`src/rtl/adder_pkg.sv`:
```
// Shared types and elaboration helpers for the pipelined add/subtract unit.
package adder_pkg;

    typedef enum logic {
        OP_ADD = 1'b0,
        OP_SUB = 1'b1
    } add_op_e;

    function automatic int unsigned slice_width(int unsigned width, int unsigned stages);
        return (stages == 0) ? width : width / stages;
    endfunction

    function automatic bit width_ok(int unsigned width, int unsigned stages);
        return (stages >= 1) && ((width % stages) == 0);
    endfunction

endpackage

```
`src/rtl/adder_pipe_if.sv`:
```
// Operand/result handshake bundle of adder_pipe; slave is the adder's view.
interface adder_pipe_if
    import adder_pkg::*;
#(
    parameter int unsigned WIDTH = 32
) ();

    logic             in_valid;
    logic             in_ready;
    logic [WIDTH-1:0] a;
    logic [WIDTH-1:0] b;
    add_op_e          op;
    logic             cin;
    logic             out_valid;
    logic             out_ready;
    logic [WIDTH-1:0] sum;
    logic             c_out;
    logic             ovf;

    modport slave (
        input  in_valid, a, b, op, cin, out_ready,
        output in_ready, out_valid, sum, c_out, ovf
    );

    modport master (
        output in_valid, a, b, op, cin, out_ready,
        input  in_ready, out_valid, sum, c_out, ovf
    );

endinterface

```
`src/rtl/add_slice.sv`:
```
// Combinational N-bit ripple adder made of full-adder cells; msb_ovf is the
// signed-overflow flag, meaningful only when this is the top slice.
module add_slice #(
    parameter int unsigned N = 8
) (
    input  logic [N-1:0] a,
    input  logic [N-1:0] b,
    input  logic         cin,
    output logic [N-1:0] sum,
    output logic         c_out,
    output logic         msb_ovf
);

    logic [N:0] carry;

    always_comb begin
        carry    = '0;
        sum      = '0;
        carry[0] = cin;
        for (int i = 0; i < int'(N); i++) begin
            sum[i]       = a[i] ^ b[i] ^ carry[i];
            carry[i + 1] = (a[i] & b[i]) | (carry[i] & (a[i] ^ b[i]));
        end
        c_out   = carry[N];
        msb_ovf = (a[N-1] == b[N-1]) & (sum[N-1] != a[N-1]);
    end

endmodule

```
`src/rtl/adder_pipe.sv`:
```
// Pipelined add/subtract: one SLICE-bit slice per stage, carry registered between
// stages, valid/ready on both sides with a whole-pipe stall on output backpressure.
module adder_pipe
    import adder_pkg::*;
#(
    parameter int unsigned WIDTH  = 32,
    parameter int unsigned STAGES = 4
) (
    input logic         clk,
    input logic         reset,
    adder_pipe_if.slave bus
);

    localparam int unsigned SLICE = slice_width(WIDTH, STAGES);

    if (!width_ok(WIDTH, STAGES)) begin : g_bad_params
        $error("adder_pipe: WIDTH must be a non-zero multiple of STAGES");
    end

    logic             stall;
    logic             valid_q [STAGES];
    logic             carry_q [STAGES];
    logic [WIDTH-1:0] res_q   [STAGES];
    logic [WIDTH-1:0] a_q     [STAGES];
    logic [WIDTH-1:0] b_q     [STAGES];
    logic             ovf_q;

    // Inputs seen by each stage: the ports for stage 0, the previous register otherwise.
    logic             st_valid [STAGES];
    logic             st_carry [STAGES];
    logic [WIDTH-1:0] st_res   [STAGES];
    logic [WIDTH-1:0] st_a     [STAGES];
    logic [WIDTH-1:0] st_b     [STAGES];

    logic [SLICE-1:0] sl_sum  [STAGES];
    logic             sl_cout [STAGES];
    logic             sl_ovf  [STAGES];

    assign stall        = bus.out_valid & ~bus.out_ready;
    assign bus.in_ready = ~stall;

    for (genvar k = 0; k < STAGES; k++) begin : g_stage
        if (k == 0) begin : g_head
            // SUB is a + ~b + ~cin: invert b and the borrow once on entry.
            assign st_valid[k] = bus.in_valid;
            assign st_carry[k] = (bus.op == OP_SUB) ? ~bus.cin : bus.cin;
            assign st_res[k]   = '0;
            assign st_a[k]     = bus.a;
            assign st_b[k]     = (bus.op == OP_SUB) ? ~bus.b : bus.b;
        end else begin : g_tail
            assign st_valid[k] = valid_q[k-1];
            assign st_carry[k] = carry_q[k-1];
            assign st_res[k]   = res_q[k-1];
            assign st_a[k]     = a_q[k-1];
            assign st_b[k]     = b_q[k-1];
        end

        add_slice #(
            .N(SLICE)
        ) u_slice (
            .a      (st_a[k][k*SLICE +: SLICE]),
            .b      (st_b[k][k*SLICE +: SLICE]),
            .cin    (st_carry[k]),
            .sum    (sl_sum[k]),
            .c_out  (sl_cout[k]),
            .msb_ovf(sl_ovf[k])
        );
    end

    // A stall freezes every stage, bubbles included, so ordering is trivially kept.
    always_ff @(posedge clk) begin
        if (reset) begin
            for (int k = 0; k < int'(STAGES); k++) begin
                valid_q[k] <= 1'b0;
                carry_q[k] <= 1'b0;
                res_q[k]   <= '0;
                a_q[k]     <= '0;
                b_q[k]     <= '0;
            end
            ovf_q <= 1'b0;
        end else if (!stall) begin
            for (int k = 0; k < int'(STAGES); k++) begin
                valid_q[k]                  <= st_valid[k];
                carry_q[k]                  <= sl_cout[k];
                a_q[k]                      <= st_a[k];
                b_q[k]                      <= st_b[k];
                res_q[k]                    <= st_res[k];
                res_q[k][k*SLICE +: SLICE]  <= sl_sum[k];
            end
            ovf_q <= sl_ovf[STAGES-1];
        end
    end

    assign bus.out_valid = valid_q[STAGES-1];
    assign bus.sum       = res_q[STAGES-1];
    assign bus.c_out     = carry_q[STAGES-1];
    assign bus.ovf       = ovf_q;

endmodule

```
`src/flat_wrapper.sv`:
```
// flat-port wrapper written by rule: the top's interface ports become plain ports
module adder_pipe_flat import adder_pkg::*;
#(
    parameter int unsigned WIDTH  = 32,
    parameter int unsigned STAGES = 4
)
  (clk, reset, bus_in_valid, bus_a, bus_b, bus_op, bus_cin, bus_out_ready, bus_in_ready, bus_out_valid, bus_sum, bus_c_out, bus_ovf);
  adder_pipe_if #(.WIDTH(WIDTH)) bus_i ();
  input logic clk;
  input logic reset;
  input wire logic [$bits(bus_i.in_valid)-1:0] bus_in_valid;
  input wire logic [$bits(bus_i.a)-1:0] bus_a;
  input wire logic [$bits(bus_i.b)-1:0] bus_b;
  input wire logic [$bits(bus_i.op)-1:0] bus_op;
  input wire logic [$bits(bus_i.cin)-1:0] bus_cin;
  input wire logic [$bits(bus_i.out_ready)-1:0] bus_out_ready;
  output wire logic [$bits(bus_i.in_ready)-1:0] bus_in_ready;
  output wire logic [$bits(bus_i.out_valid)-1:0] bus_out_valid;
  output wire logic [$bits(bus_i.sum)-1:0] bus_sum;
  output wire logic [$bits(bus_i.c_out)-1:0] bus_c_out;
  output wire logic [$bits(bus_i.ovf)-1:0] bus_ovf;
  assign bus_i.in_valid = bus_in_valid;
  assign bus_i.a = bus_a;
  assign bus_i.b = bus_b;
  assign bus_i.op = bus_op;
  assign bus_i.cin = bus_cin;
  assign bus_i.out_ready = bus_out_ready;
  assign bus_in_ready = bus_i.in_ready;
  assign bus_out_valid = bus_i.out_valid;
  assign bus_sum = bus_i.sum;
  assign bus_c_out = bus_i.c_out;
  assign bus_ovf = bus_i.ovf;
  adder_pipe #(.WIDTH(WIDTH), .STAGES(STAGES)) u_core (.clk(clk), .reset(reset), .bus(bus_i));
endmodule
```
`config.mk`:
```
export PLATFORM = ihp-sg13g2
export DESIGN_NAME = adder_pipe_flat
export DESIGN_NICKNAME = d
export VERILOG_FILES = /design/src/rtl/adder_pkg.sv /design/src/rtl/adder_pipe_if.sv /design/src/rtl/add_slice.sv /design/src/rtl/adder_pipe.sv /design/src/flat_wrapper.sv
export SDC_FILE = /design/constraint.sdc
export NUM_CORES = 1
export LEC_CHECK = 0
export BUFFER_PORTS_ARGS = -buffer_cell sg13g2_buf_2
export CAP_MARGIN = 20
export CORE_MARGIN = 20
export CORE_UTILIZATION = 60
export CTS_CLUSTER_DIAMETER = 150
export DETAILED_ROUTE_END_ITERATION = 8
export PLACE_DENSITY = 0.92
export SLEW_MARGIN = 20
export SYNTH_ARGS = -nofsm -noshare
export SYNTH_HDL_FRONTEND = slang
export SYNTH_SLANG_ARGS = --single-unit
```
`constraint.sdc`:
```
create_clock -name clk -period 3.2 [get_ports clk]
set_input_delay 0.64 -clock clk [delete_from_list [all_inputs] [get_ports clk]]
set_output_delay 0.64 -clock clk [all_outputs]
set_load 0.01 [all_outputs]
```
==> flow_summary_export.csv, run 1 <==
group,metric,value,unit
floorplanning,coreArea,28180,um^2
global_routing,grt.total_usage,10.13,%
floorplanning,die_w,209.8,um
clock_tree,numCtsBuffers,49,
routing,highest_layer,"Metal4",
logic_synthesis,synth.avg_cell_area,15.58,um^2
floorplanning,die_y,209.8,um
global_routing,grt_pass1_vias,8299,
routing,ant_nets,0,
sta,slew_viol_final,0,
logic_synthesis,ys_seq_elements,185,
placement,dp_hpwl,24.31,mm
clock_tree,cts_hold_buf,0,
setup_path,worstPathMaxFanout,8,
cells_and_area,multi_input_area,7394,um^2
setup_path,slowest_stage,"buf_1",
routing,via_count,8382,
sta,fin_setup_tns,0,ns
setup_path,crit_path_end_kind,"register",
routing,wl_per_cell,22.66,um
clock_tree,post-cts-setup-buffers,0,
sta,clock_skew,0.01162,ns
cells_and_area,fillers,1154,
setup_path,critPathKind,"input port to register",
sta,tightest_slew,0.3196,ns
global_routing,grt_start_max_net_pins,17,
logic_synthesis,synth_top_area_share,52.42,%
logic_synthesis,synth_top_area_cell,"dfrbpq_1",
routing,wl_metal4,1.711,mm
sta,drv_fanout,1,
clock_tree,clock-sinks,185,
routing,drc_errors,0,
min_path,hp-class,"register to register",
routing,wl_metal3,12.59,mm
sta,max_freq,0.5213,GHz
setup_path,required,3.45,ns
run,drv_cap,0,
min_path,holdPathStages,2,
placement,place.gp.congestion,0.5126,
sta,setup_violations,0,
clock_tree,clockRootBuffer,"buf_8",
routing,drt_iter0_drc,439,
sta,fin_crit_sh,59.95,%
clock_tree,cts.repair.resized,0,
floorplanning,tap_cells,0,
placement,numPortBuffers,105,
floorplanning,num_rows,44,
setup_path,cp-start-kind,"input port",
status,status,"finished with violations",
setup_path,arrival,2.17,ns
pwr,leakagePower,585.4,nW
setup_path,rr_worst_depth,9,
logic_synthesis,synth-seq-area-share,52.42,%
routing,drt-pass1-iter-count,5,
sta,rsz0062_at_grt,"false",
pwr,p_per_area,282.3,nW/um^2
clock_tree,tritoncts,"done",
global_routing,grt_first_pass_wirelength,53.51,mm
global_routing,antenna_found_initial,0,
floorplanning,start_util,61.35,%
cells_and_area,n_antenna_cell,0,
sta,post-route-min-period,1.918,ns
sta,maxSlewHeadroom,87.25,%
clock_tree,htree_levels,5,
routing,drt-metal2-wl,18.87,mm
cells_and_area,drive_gt1_share,11.00,%
clock_tree,cts_buffer_depth,3,
logic_synthesis,yosys_warnings,1,
logic_synthesis,yosysUniqueCellTypes,33,
pwr,total_power,5.948,mW
cells_and_area,register_area,9063,um^2
setup_path,crit_chain,"buf_2 > nor2b_1 > buf_1 > buf_1 > buf_1 > buf_1 > buf_1 > buf_1 > nand2_1 > a21oi_1",
clock_tree,clock_latency,0.38,ns
routing,finalWirelength,33.17,mm
cells_and_area,stdcell_area,21070,um^2
logic_synthesis,yosys-top-cells-area,"dfrbpq_1 52%, nand2_1 12%, a21oi_1 8.4%",
global_routing,grt_overflow_total,0,
clock_tree,clk_pin_slew,0.03,ns
setup_path,cp_slowest_stage_delay,0.21,ns
setup_path,crit_path_frequent_cell,"buf_1",
placement,placed_area,19520,um^2
floorplanning,dieArea,44000,um^2
status,violations,"fanout limit",
pwr,ir_worst_vdd,0.006647,V
cells_and_area,final_core_util,74.76,%
floorplanning,ios,106,
cells_and_area,synthToLayoutAreaGrowth,21.85,%
logic_synthesis,netlist_area,17290,um^2
cells_and_area,fin_nets,1529,
routing,avgViaCountPerCell,5.725,
sta,hold_violations,0,
logic_synthesis,syn_inst,1110,
## placed cells by master, fill, tap and decap left out, types with 41 or more instances in the layout
cell / Yosys / routed
nor2_1: 90 / 90
dfrbpq_1: 185 / 185
buf_2: 3 / 106
tiehi: 1 / 185
nor3_1: 48 / 48
a21oi_1: 161 / 161
xor2_1: 44 / 44
buf_1: 75 / 93
o21ai_1: 41 / 41
nand2_1: 293 / 293
## cell usage after synthesis
| library cell | n |
|---|---|
| and4_2 | 1 |
| buf_8 | 7 |
| a221oi_1 | 4 |
| a21o_1 | 7 |
| and3_1 | 10 |
| and2_1 | 14 |
| nor2_2 | 1 |
| xor2_1 | 44 |
| nand4_1 | 11 |
| a22oi_1 | 8 |
| nand2_2 | 1 |
| nor4_1 | 4 |
| or4_2 | 1 |
| nand2_1 | 293 |
| o21ai_1 | 41 |
| dfrbpq_1 | 185 |
| inv_2 | 1 |
| nand3b_1 | 1 |
| inv_1 | 15 |
| buf_1 | 75 |
| buf_2 | 3 |
| and4_1 | 5 |
| nand2b_1 | 13 |
| nor3_1 | 48 |
| nand3_1 | 12 |
| nor2_1 | 90 |
| xnor2_1 | 36 |
| or2_1 | 6 |
| a21oi_2 | 1 |
| tiehi | 1 |
| nor2b_1 | 8 |
| a21oi_1 | 161 |
| or3_1 | 2 |
## worst max-delay path: cells and delay by family
kind,cells,cell delay [ns]
buffers and inverters,7,1.18
AO/OA/AOI/OAI,1,0.08
AND/OR/NAND/NOR,2,0.26
## power by group
part           internal [mW]  total, mW  switching (mW)
Sequential              3.30       3.36          0.0622
Clock                   1.49       2.21           0.721
Combinational          0.154      0.375           0.220
Total                   4.94       5.95            1.00
## layout make-up
class	instances	share of cell area (%)
clock buffer	49	7.140
sequential	185	43.02
timing repair buffer	199	7.769
clock inverter	7	0.1809
tie	185	6.373
multi-input combinational	823	35.10
inverter	16	0.4220
## state kept, by name, indices dropped and copies added (netlist names)
| name | cells |
|---|---|
| u_core.res_q | 80 |
| u_core.bus.ovf | 1 |
| u_core.carry_q | 4 |
| u_core.valid_q | 4 |
| u_core.a_q | 48 |
| u_core.b_q | 48 |
## routing by layer
metal,vias up,GRT usage [%]
Metal1,4322,-
Metal2,3797,28.04
Metal3,263,13.85
Metal4,0,0.3114
Metal5,-,0
## cells by family after synthesis
family / Yosys count / synth area share [%]
buffers and inverters: 101 / 4.775
other: 1 / 0.04198
AOI/OAI and AO/OA: 222 / 12.04
xor gates and xnor gates: 80 / 6.716
and+or+nand+nor: 521 / 24.01
DFF: 185 / 52.42
## through the flow
step / hold slack, ns / std cells / setup WS (ns)
3_5_place_dp: 0.2860 / 1408 / 0.9406
5_1_grt: 0.2935 / 1464 / 1.165
6_report: 0.2914 / 1464 / 1.282
2_1_floorplan: 0.2664 / 1294 / 1.312
3_3_place_gp: 0.2783 / 1408 / 1.049
4_1_cts: 0.2813 / 1464 / 1.302
## worst paths after layout
check | start | to | slack (ns)
worst max-delay path | bus_out_ready | u_core.a_q[0][28]$_SDFFCE_PN0P_ | 1.28
worst min-delay path | u_core.valid_q[0][2]$_SDFFCE_PN0P_ | u_core.valid_q[0][2]$_SDFFCE_PN0P_ | 0.29
worst max register to register | u_core.valid_q[0][3]$_DFFE_PP_ | u_core.a_q[0][28]$_SDFFCE_PN0P_ | 1.38
worst min register to register | u_core.valid_q[0][2]$_SDFFCE_PN0P_ | u_core.valid_q[0][2]$_SDFFCE_PN0P_ | 0.29
Note: power is estimated with default switching activity, not from simulation.
==> run 2: changes to the inputs <==
Settings changed: ABC_AREA set to 1, CORE_UTILIZATION 60 to 52, PLACE_DENSITY 0.92 to 0.86.
Clock period 3.2 ns to 1.62 ns, I/O delays scaled along.
==> run 2 against run 1 <==
  * Cell area decreased by 8.2%
  * Critical path type is now register to register
  * Worst hold slack worse by 0.22 ns
  * Synthesized cell count is 18% lower
  * The run still ends with fanout limit unresolved
  * First-iteration DRC count down 29%
  * Non-clock buffer count decreased by 9
==> flow_summary_export.csv, run 2 <==
group,metric,value,unit
sta,setup_slack,0.08861,ns
logic_synthesis,synth.most_common_cell,"nand2_1",
floorplanning,tap_cells,0,
cells_and_area,n_antenna_cell,0,
routing,ant_nets,0,
placement,placed_area,17730,um^2
cells_and_area,largest_register_ffs,80,
setup_path,worstPathMaxFanout,3,
logic_synthesis,yosys_warnings,1,
floorplanning,coreArea,28420,um^2
logic_synthesis,netlist_area,15210,um^2
status,status,"finished with violations",
routing,finalWirelength,26.46,mm
sta,slew_viol_final,0,
logic_synthesis,yosysUniqueCellTypes,21,
routing,wl_per_cell,20.50,um
cells_and_area,register_area,9065,um^2
floorplanning,ios,106,
sta,tightest_slew,0.2826,ns
setup_path,arrival,1.77,ns
setup_path,rr_worst_depth,17,
clock_tree,tritoncts,"done",
sta,hold_violations,0,
setup_path,critPathKind,"register to register",
sta,hold_ws,0.07441,ns
cells_and_area,fin_nets,1356,
sta,maxSlewHeadroom,88.73,%
pwr,ir_worst_vdd,0.007643,V
pwr,p_per_area,600.1,nW/um^2
floorplanning,die_y,211.0,um
global_routing,grt_start_max_net_pins,17,
floorplanning,die_w,211.0,um
clock_tree,clock_latency,0.37,ns
sta,setup_violations,0,
global_routing,grt_overflow_total,0,
routing,drt-pass1-iter-count,4,
placement,dpl.cell_count,1229,
cells_and_area,regMostFlops,"u_core.res_q",
min_path,hp-class,"input port to register",
placement,place.gp.congestion,0.5074,
logic_synthesis,synth.avg_cell_area,16.81,um^2
placement,numPortBuffers,105,
cells_and_area,drive_gt1_share,16.42,%
cells_and_area,synthToLayoutAreaGrowth,27.12,%
global_routing,grt_pass1_vias,6532,
setup_path,required,1.85,ns
cells_and_area,stdcell_count,1291,
global_routing,grt_first_pass_wirelength,41.71,mm
clock_tree,cts_buffer_depth,3,
cells_and_area,reg_top3,"u_core.res_q: 80 flops, u_core.a_q: 48 flops, u_core.b_q: 48 flops",
placement,dp_hpwl,20.34,mm
logic_synthesis,synth-seq-area-share,59.57,%
floorplanning,dieArea,44540,um^2
sta,clock_skew,0.005460,ns
routing,drt_iter0_drc,312,
status,violations,"fanout limit",
floorplanning,num_rows,44,
pwr,total_power,11.60,mW
logic_synthesis,synth_top_area_cell,"dfrbpq_1",
routing,drc_errors,0,
min_path,holdPathStages,2,
clock_tree,clockRootBuffer,"buf_8",
setup_path,crit_path_end_kind,"register",
logic_synthesis,ys.flop_type,"dfrbpq_1",
logic_synthesis,yosys-top-cells-area,"dfrbpq_1 60%, o21ai_1 12%, nand2_1 11%",
placement,preCtsSetupSlack,-0.06805,ns
cells_and_area,multi_input_area,5253,um^2
cells_and_area,final_cell_mix,"228 x nand2_1, 200 x o21ai_1, 185 x tiehi, 184 x dfrbpq_1, 112 x buf_2",
clock_tree,htree_levels,5,
run,drv_cap,0,
clock_tree,clock-sinks,185,
cells_and_area,fillers,1364,
logic_synthesis,ys_seq_elements,185,
logic_synthesis,syn_inst,905,
floorplanning,start_util,53.53,%
routing,avgViaCountPerCell,4.956,
setup_path,cp-start-kind,"register",
sta,post-route-min-period,1.531,ns
cells_and_area,stdcell_area,19340,um^2
routing,via_count,6398,
sta,fin_crit_sh,94.53,%
sta,max_freq,0.6530,GHz
clock_tree,numCtsBuffers,49,
global_routing,antenna_found_initial,0,
pwr,leakagePower,684.6,nW
sta,drv_fanout,1,
sta,fin_setup_tns,0,ns
cells_and_area,final_core_util,68.05,%
cells_and_area,layout_commonest_cell,"nand2_1",
logic_synthesis,synth_common_cells,"235 x nand2_1, 200 x o21ai_1, 185 x dfrbpq_1, 95 x inv_1, 39 x buf_1",
global_routing,grt.total_usage,8.035,%
logic_synthesis,synth_top_area_share,59.57,%
clock_tree,clk_pin_slew,0.03,ns
-- run 2: cell count changes after synthesis, sizes merged, moves of 14 or more --
cell / delta
o21ai: +159
a21oi: -147
inv: +79
nor2: -71
nor3: -48
buf: -41
nand2: -22
and2: -14
-- run 2: critical path: stages (launching register included) --
cell,delay (ns)
dfrbpq_1,0.19
xor2_1,0.15
nand2_2,0.08
o21ai_1,0.07
nand2_2,0.09
nand2_2,0.04
nand2_1,0.06
nand2_1,0.06
nand2_2,0.06
nand2_2,0.05
nand2_1,0.08
nand2_2,0.05
nand2_2,0.05
nand2_2,0.04
nand2_2,0.07
nand3_1,0.06
nand3_1,0.11
o21ai_1,0.07
-- run 2: path summary, 6_finish.rpt --
check	startpoint	endpoint	slack [ns]
worst max register to register	u_core.b_q[0][88]$_SDFFCE_PN0P_	u_core.carry_q[0][3]$_DFFE_PP_	0.09
worst min-delay path	reset	u_core.valid_q[0][3]$_DFFE_PP_	0.07
worst min register to register	u_core.res_q[3][17]$_SDFFCE_PN0P_	u_core.res_q[3][17]$_SDFFCE_PN0P_	0.28
worst max-delay path	u_core.b_q[0][88]$_SDFFCE_PN0P_	u_core.carry_q[0][3]$_DFFE_PP_	0.09
-- run 2: final cells by class --
cell class | instances | share of cell area (%)
Clock inverter | 7 | 0.1970
Inverter | 95 | 2.674
Timing Repair Buffer | 190 | 8.378
Tie cell | 185 | 6.942
Sequential cell | 185 | 46.87
Multi-Input combinational cell | 580 | 27.16
Clock buffer | 49 | 7.777
-- run 2: power breakdown --
part / internal [mW] / switching, mW / total (mW)
Sequential: 6.53 / 0.0865 / 6.61
Clock: 2.94 / 1.42 / 4.36
Combinational: 0.249 / 0.382 / 0.631
-- run 2: per-layer routing --
layer,global-route usage [%],vias up,routed length [um],part of all wire [%]
Metal1,-,3600,-,-
Metal3,11.17,129,9918,37
Metal5,0,-,16,0.060
Metal2,22.12,2666,15630,59
Metal4,0.1488,3,895,3.4
-- run 2: what timing repair did --
item                       in CTS  in global routing
hold buffers                    0                  0
setup buffers                   0                  6
setup endpoints to repair       0                  7
resized for setup               0                  8
-- run 2: logic make-up after synthesis --
group                     count (synthesis)  synth area share (%)
AOI/OAI and AO/OA                       216                 12.94
xor gates and xnor gates                 64                 6.106
buffers and inverters                   139                 6.023
DFF                                     185                 59.57
other                                     1               0.04770
and+or+nand+nor                         300                 15.31
